**config.mk**
```make
export PLATFORM = asap7
export DESIGN_NAME = pulse_scan_sequencer
export DESIGN_NICKNAME = d
export VERILOG_FILES = /design/src/rtl/pulse_scan_sequencer.sv
export SDC_FILE = /design/constraint.sdc
export NUM_CORES = 1
export LEC_CHECK = 0
export ABC_AREA = 1
export BUFFER_PORTS_ARGS = -buffer_cell BUFx2_ASAP7_75t_R
export CORE_UTILIZATION = 50
export CORNER = BC
export DETAILED_ROUTE_END_ITERATION = 16
export PLACE_DENSITY_LB_ADDON = 0.15
export SLEW_MARGIN = 20
export SYNTH_ARGS = -nofsm -noshare
export SYNTH_HDL_FRONTEND = slang
export SYNTH_SLANG_ARGS = --single-unit
```
**constraint.sdc**
```tcl
# times in ps, capacitances in fF
create_clock -name clk -period 640 [get_ports clk]
set_clock_uncertainty 5 [all_clocks]
set_input_delay 32 -clock clk [delete_from_list [all_inputs] [get_ports clk]]
set_output_delay 32 -clock clk [all_outputs]
set_load 1 [all_outputs]
```
**src/rtl/pulse_scan_sequencer.sv**
```systemverilog
// Pulse scan sequencer: sweeps del_out over n_points, n_shots sync edges each.
// Optional phase cycling (even shot count, toggling phase) via SCAN_PHASE_CYCLE_EN.
module pulse_scan_sequencer #(
  parameter int DW           = 16,
  parameter int CW           = 16,
  parameter int SETTLE_SHOTS = 2
) (
  input  logic          clk,
  input  logic          rst,
  input  logic          start,
  input  logic          abort,
  input  logic          sync_in,
  input  logic [DW-1:0] del_start,
  input  logic [DW-1:0] del_step,
  input  logic [CW-1:0] n_points,
  input  logic [CW-1:0] n_shots,
  output logic [DW-1:0] del_out,
  output logic [CW-1:0] point_idx,
  output logic [CW-1:0] shot_cnt,
  output logic          busy,
  output logic          point_done,
  output logic          done,
  output logic          phase
);

  typedef enum logic [1:0] {IDLE, SETTLE, ACQ, FIN} state_t;

  localparam logic [CW-1:0] SETTLE_N = CW'(SETTLE_SHOTS);

  state_t        state_q, state_d;
  logic [DW-1:0] del_q, del_d;
  logic [DW-1:0] step_q, step_d;
  logic [CW-1:0] npts_q, npts_d;
  logic [CW-1:0] nshots_q, nshots_d;
  logic [CW-1:0] pidx_q, pidx_d;
  logic [CW-1:0] shot_q, shot_d;
  logic [CW-1:0] settle_q, settle_d;
  logic          busy_q, busy_d;
  logic          pdone_q, pdone_d;
  logic          done_q, done_d;
  logic          s1_q, s2_q, s3_q;
  logic          sync_edge;
  logic [CW-1:0] nsh_in;

  // s1/s2 resynchronise sync_in; s3 holds the previous level for edge detect
  assign sync_edge = s2_q & ~s3_q;

`ifdef SCAN_PHASE_CYCLE_EN
  logic phase_q, phase_d;
  logic acq_entry, acq_edge;

  assign nsh_in    = n_shots + {{(CW-1){1'b0}}, n_shots[0]};
  assign acq_entry = (state_d == ACQ) && (state_q != ACQ);
  assign acq_edge  = (state_q == ACQ) && sync_edge && !abort;

  always_comb begin
    phase_d = phase_q;
    if (acq_entry)     phase_d = 1'b0;
    else if (acq_edge) phase_d = ~phase_q;
  end

  always_ff @(posedge clk) begin
    if (rst) phase_q <= 1'b0;
    else     phase_q <= phase_d;
  end

  assign phase = phase_q;
`else
  assign nsh_in = n_shots;
  assign phase  = 1'b0;
`endif

  always_comb begin
    state_d  = state_q;
    del_d    = del_q;
    step_d   = step_q;
    npts_d   = npts_q;
    nshots_d = nshots_q;
    pidx_d   = pidx_q;
    shot_d   = shot_q;
    settle_d = settle_q;
    pdone_d  = 1'b0;
    done_d   = 1'b0;
    unique case (state_q)
      IDLE: begin
        if (start && !abort) begin
          del_d    = del_start;
          step_d   = del_step;
          npts_d   = n_points;
          nshots_d = nsh_in;
          pidx_d   = '0;
          shot_d   = '0;
          settle_d = '0;
          if ((n_points == '0) || (nsh_in == '0)) state_d = FIN;
          else                                    state_d = SETTLE;
        end
      end
      SETTLE: begin
        if (settle_q == SETTLE_N) begin
          state_d = ACQ;
        end else if (sync_edge) begin
          settle_d = settle_q + CW'(1);
          if (settle_d == SETTLE_N) state_d = ACQ;
        end
      end
      ACQ: begin
        if (sync_edge) begin
          shot_d = shot_q + CW'(1);
          if (shot_d == nshots_q) begin
            pdone_d = 1'b1;
            if (pidx_q == npts_q - CW'(1)) begin
              state_d = FIN;
            end else begin
              pidx_d   = pidx_q + CW'(1);
              del_d    = del_q + step_q;
              shot_d   = '0;
              settle_d = '0;
              state_d  = SETTLE;
            end
          end
        end
      end
      FIN: begin
        done_d  = 1'b1;
        state_d = IDLE;
      end
      default: state_d = IDLE;
    endcase
    if (abort && (state_q != IDLE)) begin
      state_d = IDLE;
      del_d   = del_q;
      pidx_d  = pidx_q;
      shot_d  = shot_q;
      pdone_d = 1'b0;
      done_d  = 1'b0;
    end
    // busy stays up through the cycle that carries done
    busy_d = (state_d != IDLE) || ((state_q == FIN) && !abort);
  end

  always_ff @(posedge clk) begin
    if (rst) begin
      state_q  <= IDLE;
      del_q    <= '0;
      step_q   <= '0;
      npts_q   <= '0;
      nshots_q <= '0;
      pidx_q   <= '0;
      shot_q   <= '0;
      settle_q <= '0;
      busy_q   <= 1'b0;
      pdone_q  <= 1'b0;
      done_q   <= 1'b0;
      s1_q     <= 1'b0;
      s2_q     <= 1'b0;
      s3_q     <= 1'b0;
    end else begin
      state_q  <= state_d;
      del_q    <= del_d;
      step_q   <= step_d;
      npts_q   <= npts_d;
      nshots_q <= nshots_d;
      pidx_q   <= pidx_d;
      shot_q   <= shot_d;
      settle_q <= settle_d;
      busy_q   <= busy_d;
      pdone_q  <= pdone_d;
      done_q   <= done_d;
      s1_q     <= sync_in;
      s2_q     <= s1_q;
      s3_q     <= s2_q;
    end
  end

  assign del_out    = del_q;
  assign point_idx  = pidx_q;
  assign shot_cnt   = shot_q;
  assign busy       = busy_q;
  assign point_done = pdone_q;
  assign done       = done_q;

endmodule

```
==> out/results.ini, run 1 <==
[timing]
rsz0062_at_grt=false
fmax_mhz=2700
setup_violations=0
worst-slew-pin-transition_ps=203
tns_ps=0
period_share=0.578
finalCriticalPeriod_ps=370
fin_ws_ps=270
maxSlewViolCount=0
holdWs_ps=4.57
slew_headroom=0.365
hold_viol=0

[grt]
grt_max_degree=62
globalRoute.totalOverflow=0
grt_usage=0.0997
grt_first_pass_wirelength_um=4200
grt_pass1_vias=9013

[placement]
dp_hpwl_um=1850
gp_congestion=0.581
place_area_sq_um=136
port_buffers=119
place_worst_setup_slack_ps=273

[pwr]
p_leak_nw=97.4
irDropWorstVdd_uv=2280
powerDensity_nw_per_um2=5840

[hold_path]
min_path_cells=2
holdPathEnd=settle_q[5]
hp-start=rst
min_path_type=primary input to flop

[critical_path]
cp-start-kind=flop
timing.critical_path.buf_inv=3
slowest_delay_ps=67
crit_path_end_kind=flop
r2r-start=state_q[0]
crit_slowest_cell=NAND2x1
critPathKind=flop to flop
cp_data_arrival_time_ps=412
crit_chain=INVx1 > NOR2x1 > INVx1 > BUFx3 > AO21x1 > OAI21x1 > AOI21x1 > NAND2x1 > NAND2x1 > AOI21x1
r2r_end=settle_q[13]
worst-path-stages=10
worstPathRequired_ps=682
reg2reg_depth=10
path_max_fanout=37
crit_family=simple AND/OR/NAND/NOR gates
rrSetupSlack_ps=270

[yosys]
yosysMostFrequentCell=NAND2x1
synth_area_per_cell_sq_um=0.121
syn_area_sq_um=126
syn-num-nets=1116
ys_ff_latch=120
synth_top_area_frac=0.277
async_flop_share=0
yosysWarnings=1
syn_inst=1045
synth_ff_type=DFFHQNx1
ys_seq_area_frac=0.277
synth.distinct_cells=34
netlist_top_cells_area=DFFHQNx1 28%, NAND2x1 12%, XOR2x2 8.4%
yosys-top-cells-count=171 x NAND2x1, 121 x INVx1, 120 x DFFHQNx1
synth_top_cell_by_area=DFFHQNx1

[status]
outcome=finished, final reports clean

[route]
ant_nets=0
avgViaCountPerCell=6.66
first_iter_violations=137
m2_length_um=1080
wl_um=2570
wl_per_cell_um=1.86
wl_m4_um=149
m3_length_um=1260
num_vias=9235
drt_first_pass_iters=4
drc=0

[finish]
nets=1328
drive_gt1_frac=0.367
fin_util=0.604
area_growth_pct=18.7
diodes=0
final_area_sq_um=150

[floorplanning]
core_area_sq_um=248
die-area_sq_um=320
row_count=58
die_h_um=17.9
floorplan.initialDensity=0.509
ios=121
fp.dieW_um=17.9

[clocking]
cts_tree=built
clock_path_buffers=2
path_clk_slew_ps=12
clock-sinks=120
cts_resized=0
clockRootBuffer=BUFx4
insertion_delay_ps=64
numCtsBuffers=17
cts_max_level=4

[run]
maxCapViolations=0

-- how the worst max path moves through the flow --
stage | from | end | slack, ps
after floorplan | shot_cnt[0] | settle_q[11] | 329
after global placement | shot_cnt[0] | del_out[14] | 240
after detailed placement | state_q[0] | settle_q[0] | 273
after CTS | state_q[0] | settle_q[1] | 269
after global routing | state_q[0] | settle_q[4] | 253
final | state_q[0] | settle_q[13] | 270
-- metrics by stage --
stage | std cells | total power [mW]
floorplan | 1045 | 0.484
global placement | 1239 | 0.509
detailed placement | 1242 | 0.510
CTS | 1386 | 0.877
global route | 1386 | 0.896
finish | 1386 | 0.875
-- timing repair --
action	4_1_cts	5_1_grt
hold endpoints to repair	62	0
setup buffers	0	0
hold buffers	112	0
-- cells in the final DEF, fill, tap and decap left out, drive strengths merged, types with 3 or more instances in the layout --
cell    Yosys  routed
XNOR2      19      19
AOI21      90      90
OA211      48      48
NAND3      25      25
NAND2     172     172
AND3       23      23
XOR2       66      66
OA21       10      10
AO21       39      39
AND2       30      30
INV       121     124
NOR2      122     122
OAI21      58      58
NOR3       12      12
OR4        13      13
BUF        47     269
DFFHQN    120     120
AND4        4       4
OR2         9       9
MAJ         3       3
-- where the power goes --
part / switching [mW] / internal, mW / total [mW]
Clock: 0.124 / 0.233 / 0.357
Sequential: 0.0168 / 0.301 / 0.318
Combinational: 0.103 / 0.0962 / 0.199
-- metal layers --
| layer | vias up | share of wire | GRT usage |
|---|---|---|---|
| M1 | 3811 | - | - |
| M2 | 4962 | 0.42 | 0.236 |
| M4 | 94 | 0.058 | 0.0207 |
| M7 | - | 0 | 0 |
| M5 | 0 | 0.031 | 0.0283 |
| M3 | 368 | 0.49 | 0.200 |
| M6 | 0 | 0 | 0 |
-- cell type report --
cell class | count | area, sq um
Sequential cell | 120 | 35.0
Multi-Input combinational cell | 756 | 82.4
Clock inverter | 3 | 0.219
Clock buffer | 29 | 5.42
Fill cell | 1373 | 98.0
Inverter | 121 | 5.31
Timing Repair Buffer | 240 | 18.0
Tie cell | 1 | 0.0437
Tap cell | 116 | 3.38
-- registers in the layout (all words and copies together) (netlist names) --
name and cells:
state_q 2, busy 1, s2_q 1, del_out 16
settle_q 16, s1_q 1, shot_cnt 16, point_idx 16
point_done 1, npts_q 16, s3_q 1, done 1
nshots_q 16, step_q 16
-- kinds of logic (layout without fill, tap and decap cells) --
logic type      after synthesis  count (layout)  share of synthesized area
simple gates                416             416                      0.315
flops                       120             120                      0.277
buf+inv                     168             393                     0.0699
other cells                   1               1                   0.000347
xor+xnor                     85              85                      0.108
compound gates              250             250                      0.222
fa+ha+maj                     5               5                    0.00636
(Power assumes the default switching activity.)
==> run 2, diff against run 1 <==
clock period = 316 ps   (was 640 ps; I/O delays follow)
==> run 2 against run 1 <==
  * Utilization rose by 3.6 points
  * Hold slack got worse by 1.6 ps
  * Global-route usage rose by 0.31 points
  * Critical path depth rose by 4
  * Setup slack got worse by 270 ps
  * Wire length rose by 5.7%
  * Die area did not move
==> out/results.ini, run 2 (synthesis gave the netlist of run 1 again) <==
[pwr]
powerDensity_nw_per_um2=11300  ; was 5840 nW/um^2
combPwrFrac=0.246  ; was 0.227
p_leak_nw=106  ; was 97.4 nW
sequentialPowerShare=0.358  ; was 0.364
irDropWorstVdd_uv=5770  ; was 2280 uV
power.internal_mw=1.28  ; was 0.631 mW
p_total_mw=1.80  ; was 0.875 mW
swShare=0.288  ; was 0.279
pwr-share-clk=0.396  ; was 0.409
power.net_switching_mw=0.517  ; was 0.244 mW

[floorplanning]
die_h_um=17.9  ; unchanged
core_area_sq_um=248  ; unchanged
floorplan.initialDensity=0.509  ; unchanged
die-area_sq_um=320  ; unchanged
row_count=58  ; unchanged
fp.dieW_um=17.9  ; unchanged
ios=121  ; unchanged

[timing]
rsz0062_at_grt=true  ; was false
maxSlewViolCount=0  ; unchanged
slew_headroom=0.582  ; was 0.365
finalCriticalPeriod_ps=311  ; was 370 ps
setup_violations=0  ; unchanged
worst-slew-pin-transition_ps=134  ; was 203 ps
period_share=0.986  ; was 0.578
fmax_mhz=3210  ; was 2700 MHz
hold_viol=0  ; unchanged

[route]
ant_nets=0  ; unchanged
drc=0  ; unchanged
wl_um=2720  ; was 2570 um
avgViaCountPerCell=6.59  ; was 6.66
first_iter_violations=123  ; was 137
drt_first_pass_iters=4  ; unchanged
num_vias=9814  ; was 9235
wl_per_cell_um=1.83  ; was 1.86 um

[critical_path]
critPathCapture=point_idx[3]  ; was settle_q[13]
cp-start-kind=flop  ; unchanged
path_max_fanout=15  ; was 37
critPathKind=flop to flop  ; unchanged
cp_data_arrival_time_ps=354  ; was 412 ps
reg2reg_depth=14  ; was 10
crit_path_end_kind=flop  ; unchanged
r2r_end=point_idx[3]  ; was settle_q[13]
crit_start=shot_cnt[8]  ; was state_q[0]
r2r-start=shot_cnt[8]  ; was state_q[0]
rrSetupSlack_ps=5  ; was 270 ps
worstPathRequired_ps=359  ; was 682 ps

[finish]
final_common_cell=BUFx2  ; unchanged
diodes=0  ; unchanged
drive_gt1_frac=0.418  ; was 0.367
mostFrequentLayoutCells=303 x BUFx2, 169 x NAND2x1, 120 x INVx1  ; was 234 x BUFx2, 170 x NAND2x1, 120 x INVx1, 120 x DFFHQNx1, 117 x NOR2x1
final_area_sq_um=159  ; was 150 sq um
area_growth_pct=25.8  ; was 18.7%
nets=1431  ; was 1328

[placement]
place_area_sq_um=138  ; was 136 sq um
dp_hpwl_um=1910  ; was 1850 um
gp_congestion=0.581  ; about the same
port_buffers=119  ; unchanged

[grt]
busiest_layer=M2  ; unchanged
globalRoute.totalOverflow=0  ; unchanged
globalRoutem4Util=0.0226  ; was 0.0207
grt_usage=0.103  ; was 0.0997
m2_usage=0.242  ; was 0.236
grt_use_m3=0.208  ; was 0.200
grt_pass1_vias=9297  ; was 9013
grt_max_degree=38  ; was 62
grt_first_pass_wirelength_um=4330  ; was 4200 um

[hold_path]
min_path_type=primary input to flop  ; unchanged
hp-start=del_start[8]  ; was rst

[run]
maxCapViolations=0  ; unchanged

[clocking]
clockRootBuffer=BUFx4  ; unchanged
cts_tree=built  ; unchanged
cts_max_level=4  ; unchanged
path_clk_slew_ps=13  ; was 12 ps
clock-sinks=120  ; unchanged
numCtsBuffers=17  ; unchanged
insertion_delay_ps=63  ; was 64 ps
clock_path_buffers=2  ; unchanged

[status]
outcome=finished, final reports clean  ; unchanged

==> run 2: changes by cell type in the layout (fill, tap and decap cells not counted), sizes merged <==
cell	delta
BUF	+96
INV	+6
NOR2	+1
==> run 2: what timing repair did <==
| item | in CTS | in global routing |
|---|---|---|
| setup buffers | 0 | 4 |
| hold buffers | 181 | 1 |
| hold endpoints to repair | 91 | 1 |
| pin swaps | 0 | 7 |
| setup endpoints to repair | 3 | 41 |
| gates resized for setup | 2 | 11 |
| cloned | 0 | 4 |
==> run 2: how the worst min path moves through the flow <==
stage | cells after the start | end
floorplan | 1 | s1_q
global placement | 2 | s1_q
detailed placement | 2 | s1_q
CTS | 6 | del_out[11]
global route | 6 | del_out[7]
finish | 6 | del_out[8]
==> run 2: routing by layer <==
metal | wire length, um | up-vias
M5 | 86 | 2
M3 | 1340 | 435
M4 | 192 | 103
M6 | 0 | 0
M1 | - | 4018
M7 | 0 | -
M2 | 1110 | 5256
==> run 2: power by group through the flow <==
stage	sequential (mW)	combinational, mW	clock, mW
floorplan	0.656	0.325	0
global placement	0.660	0.379	0
detailed placement	0.660	0.380	0
CTS	0.644	0.436	0.717
global route	0.645	0.461	0.735
finish	0.644	0.442	0.711
==> run 2: layout make-up <==
type,instances,area (sq um)
Fill cell,1327,89.1
Tie cell,1,0.0437
Timing Repair Buffer,342,26.6
Sequential cell,120,35.0
Tap cell,116,3.38
Clock inverter,9,0.685
Inverter,121,5.31
Clock buffer,23,4.86
Multi-Input combinational cell,757,82.7
==> run 2: critical path: stages, from the launching register on <==
cell and delay, ps:
DFFHQNx1 41, NOR2x1 22, NAND2x1 22, NOR2x1 14, NAND2x1 13, XOR2x2 31
XNOR2x2 29, NOR2x1 9, NAND2x1 9, NOR3x1 10, AOI21x1 21, NOR2x2 21
BUFx6f 25, NAND2x1 10, AOI21x1 9
==> run 2: through the flow <==
stage | TNS, ps | worst slack [ps] | utilization | hold slack, ps | instances
5_1_grt | -128 | -5.60 | 0.640 | 0.959 | 1489
6_report | 0 | 4.54 | 0.640 | 2.93 | 1489
4_1_cts | 0 | 1.35 | 0.635 | 0.213 | 1480
3_3_place_gp | -2.06 | -1.81 | 0.559 | 24.7 | 1267
2_1_floorplan | 0 | 5.47 | - | 13.0 | 1045
3_5_place_dp | -11.2 | -3.31 | 0.559 | 24.8 | 1267
==> run 3, diff against run 2 <==
CORE_ASPECT_RATIO = 1.2   (was unset)
==> run 3 against run 2 <==
  * Sequential share of layout area down 0.20 points
  * Combinational power about the same
  * Hold slack worse by 0.45 ps
  * Clock power up 11%
  * Global-route usage up 0.19 points
  * Die area about the same
  * Largest cell class unchanged
  * Cell count up 1.1%
  * Sequential power about the same
  * Utilization about the same
  * Via count up 0.80%
==> out/results.ini, run 3 (synthesis gave the netlist of run 1 again) <==
[timing]
worst-slew-pin-transition_ps=132  ; was 134 ps
period_share=0.986  ; about the same
holdWs_ps=2.49  ; was 2.93 ps
fmax_mhz=3210  ; about the same
fin_ws_ps=4.38  ; was 4.54 ps
hold_viol=0  ; unchanged
finalCriticalPeriod_ps=312  ; was 311 ps
slew_headroom=0.587  ; was 0.582
setup_violations=0  ; unchanged
maxSlewViolCount=0  ; unchanged
tns_ps=0  ; unchanged
rsz0062_at_grt=true  ; unchanged

[grt]
grt_max_degree=64  ; was 38
grt_pass1_vias=9558  ; was 9297
grt_first_pass_wirelength_um=4370  ; was 4330 um
globalRoute.totalOverflow=0  ; unchanged
grt_usage=0.105  ; was 0.103

[pwr]
irDropWorstVdd_uv=3750  ; was 5770 uV
p_leak_nw=107  ; was 106 nW
powerDensity_nw_per_um2=11700  ; was 11300 nW/um^2

[floorplanning]
fp.dieW_um=16.5  ; was 17.9 um
core_area_sq_um=250  ; was 248 sq um
ios=121  ; unchanged
floorplan.initialDensity=0.504  ; was 0.509
die-area_sq_um=320  ; about the same
die_h_um=19.4  ; was 17.9 um
row_count=64  ; was 58

[finish]
nets=1439  ; was 1431
drive_gt1_frac=0.419  ; was 0.418
fin_cells=1506  ; was 1489
diodes=0  ; unchanged
area_growth_pct=26.9  ; was 25.8%
mostFrequentLayoutCells=305 x BUFx2, 170 x NAND2x1, 120 x INVx1  ; was 303 x BUFx2, 169 x NAND2x1, 120 x INVx1
final_common_cell=BUFx2  ; unchanged

[critical_path]
cp_data_arrival_time_ps=354  ; about the same
crit_family=simple AND/OR/NAND/NOR gates  ; unchanged
critPathKind=flop to flop  ; unchanged
timing.critical_path.buf_inv=2  ; was 1
slowest_delay_ps=42  ; was 41 ps
cp-start-kind=flop  ; unchanged
critPathMostFrequentCell=NAND2x1  ; unchanged
path_max_fanout=9  ; was 15
crit_path_end_kind=flop  ; unchanged
crit_chain=NOR2x1 > NAND2x2 > NOR2x2 > NAND2x1 > XOR2x2 > XNOR2x2 > NOR2x1 > NAND2x1 > NOR3x1 > AOI21x1 > BUFx6f > NOR2x2 > BUFx6f > NAND2x1 > AOI21x1  ; was NOR2x1 > NAND2x1 > NOR2x1 > NAND2x1 > XOR2x2 > XNOR2x2 > NOR2x1 > NAND2x1 > NOR3x1 > AOI21x1 > NOR2x2 > BUFx6f > NAND2x1 > AOI21x1
worstPathRequired_ps=358  ; was 359 ps
crit_slowest_cell=DFFHQNx1  ; unchanged

[clocking]
insertion_delay_ps=62  ; was 63 ps
cts_tree=built  ; unchanged
path_clk_slew_ps=12  ; was 13 ps
cts_max_level=4  ; unchanged
numCtsBuffers=17  ; unchanged
clockRootBuffer=BUFx4  ; unchanged
clock-sinks=120  ; unchanged
clock_path_buffers=2  ; unchanged

[status]
outcome=finished, final reports clean  ; unchanged

[placement]
gp_congestion=0.554  ; was 0.581
dp_hpwl_um=1910  ; about the same
dp.cells=1282  ; was 1267
port_buffers=119  ; unchanged
place_worst_setup_slack_ps=-5.35  ; was -3.31 ps

[route]
first_iter_violations=136  ; was 123
avgViaCountPerCell=6.57  ; was 6.59
ant_nets=0  ; unchanged
wl_per_cell_um=1.83  ; about the same
num_vias=9893  ; was 9814
wl_um=2760  ; was 2720 um
drt_first_pass_iters=4  ; unchanged
drc=0  ; unchanged

[run]
maxCapViolations=0  ; unchanged

[hold_path]
min_path_type=primary input to flop  ; unchanged

run 3: area by class of cell:
class | instances | area [sq um]
tie | 1 | 0.0437
fill | 1362 | 89.9
multi-input combinational | 757 | 82.6
sequential | 120 | 35.0
tap | 128 | 3.73
clock buffer | 27 | 5.99
inverter | 121 | 5.31
timing repair buffer | 350 | 27.3
clock inverter | 2 | 0.146
run 3: routing by layer:
layer	vias to the layer above	GRT usage	wire, um
M1	4032	-	-
M2	5369	0.223	1010
M3	400	0.225	1460
M4	92	0.0279	202
M5	0	0.0292	89
M6	0	0	0
M7	-	0	0
run 3: metrics by stage:
step	util	cell area, sq um	total power [mW]
3_3_place_gp	0.556	139	1.04
6_report	0.640	160	1.88
4_1_cts	0.634	159	1.88
2_1_floorplan	-	126	0.981
5_1_grt	0.640	160	1.92
3_5_place_dp	0.556	139	1.04
run 3: what timing repair did:
item,CTS,global route
hold endpoints to repair,79,2
setup endpoints to repair,2,21
cloned,0,4
hold buffers,182,2
pin swaps,0,5
setup buffers,2,5
gates resized for setup,0,9
run 3: worst paths after layout:
kind                                     from           to  slack [ps]  depth (start not counted)
worst max-delay path              shot_cnt[3]   del_out[6]           4                         15
worst min-delay path            del_start[11]  del_out[11]           2                          6
worst max register to register    shot_cnt[3]   del_out[6]           4                         15
worst min register to register           s1_q         s2_q          28                          1
run 3: tightest hold or removal path, cell delays in order:
cell and delay (ps):
BUFx2 10, BUFx2 12, AND2x2 13, AO21x1 13, NAND2x1 9, AOI21x1 7
run 3: report_power, final:
part / switching, mW / internal (mW)
Combinational: 0.222 / 0.223
Clock: 0.249 / 0.542
Sequential: 0.0314 / 0.611
Total: 0.502 / 1.38
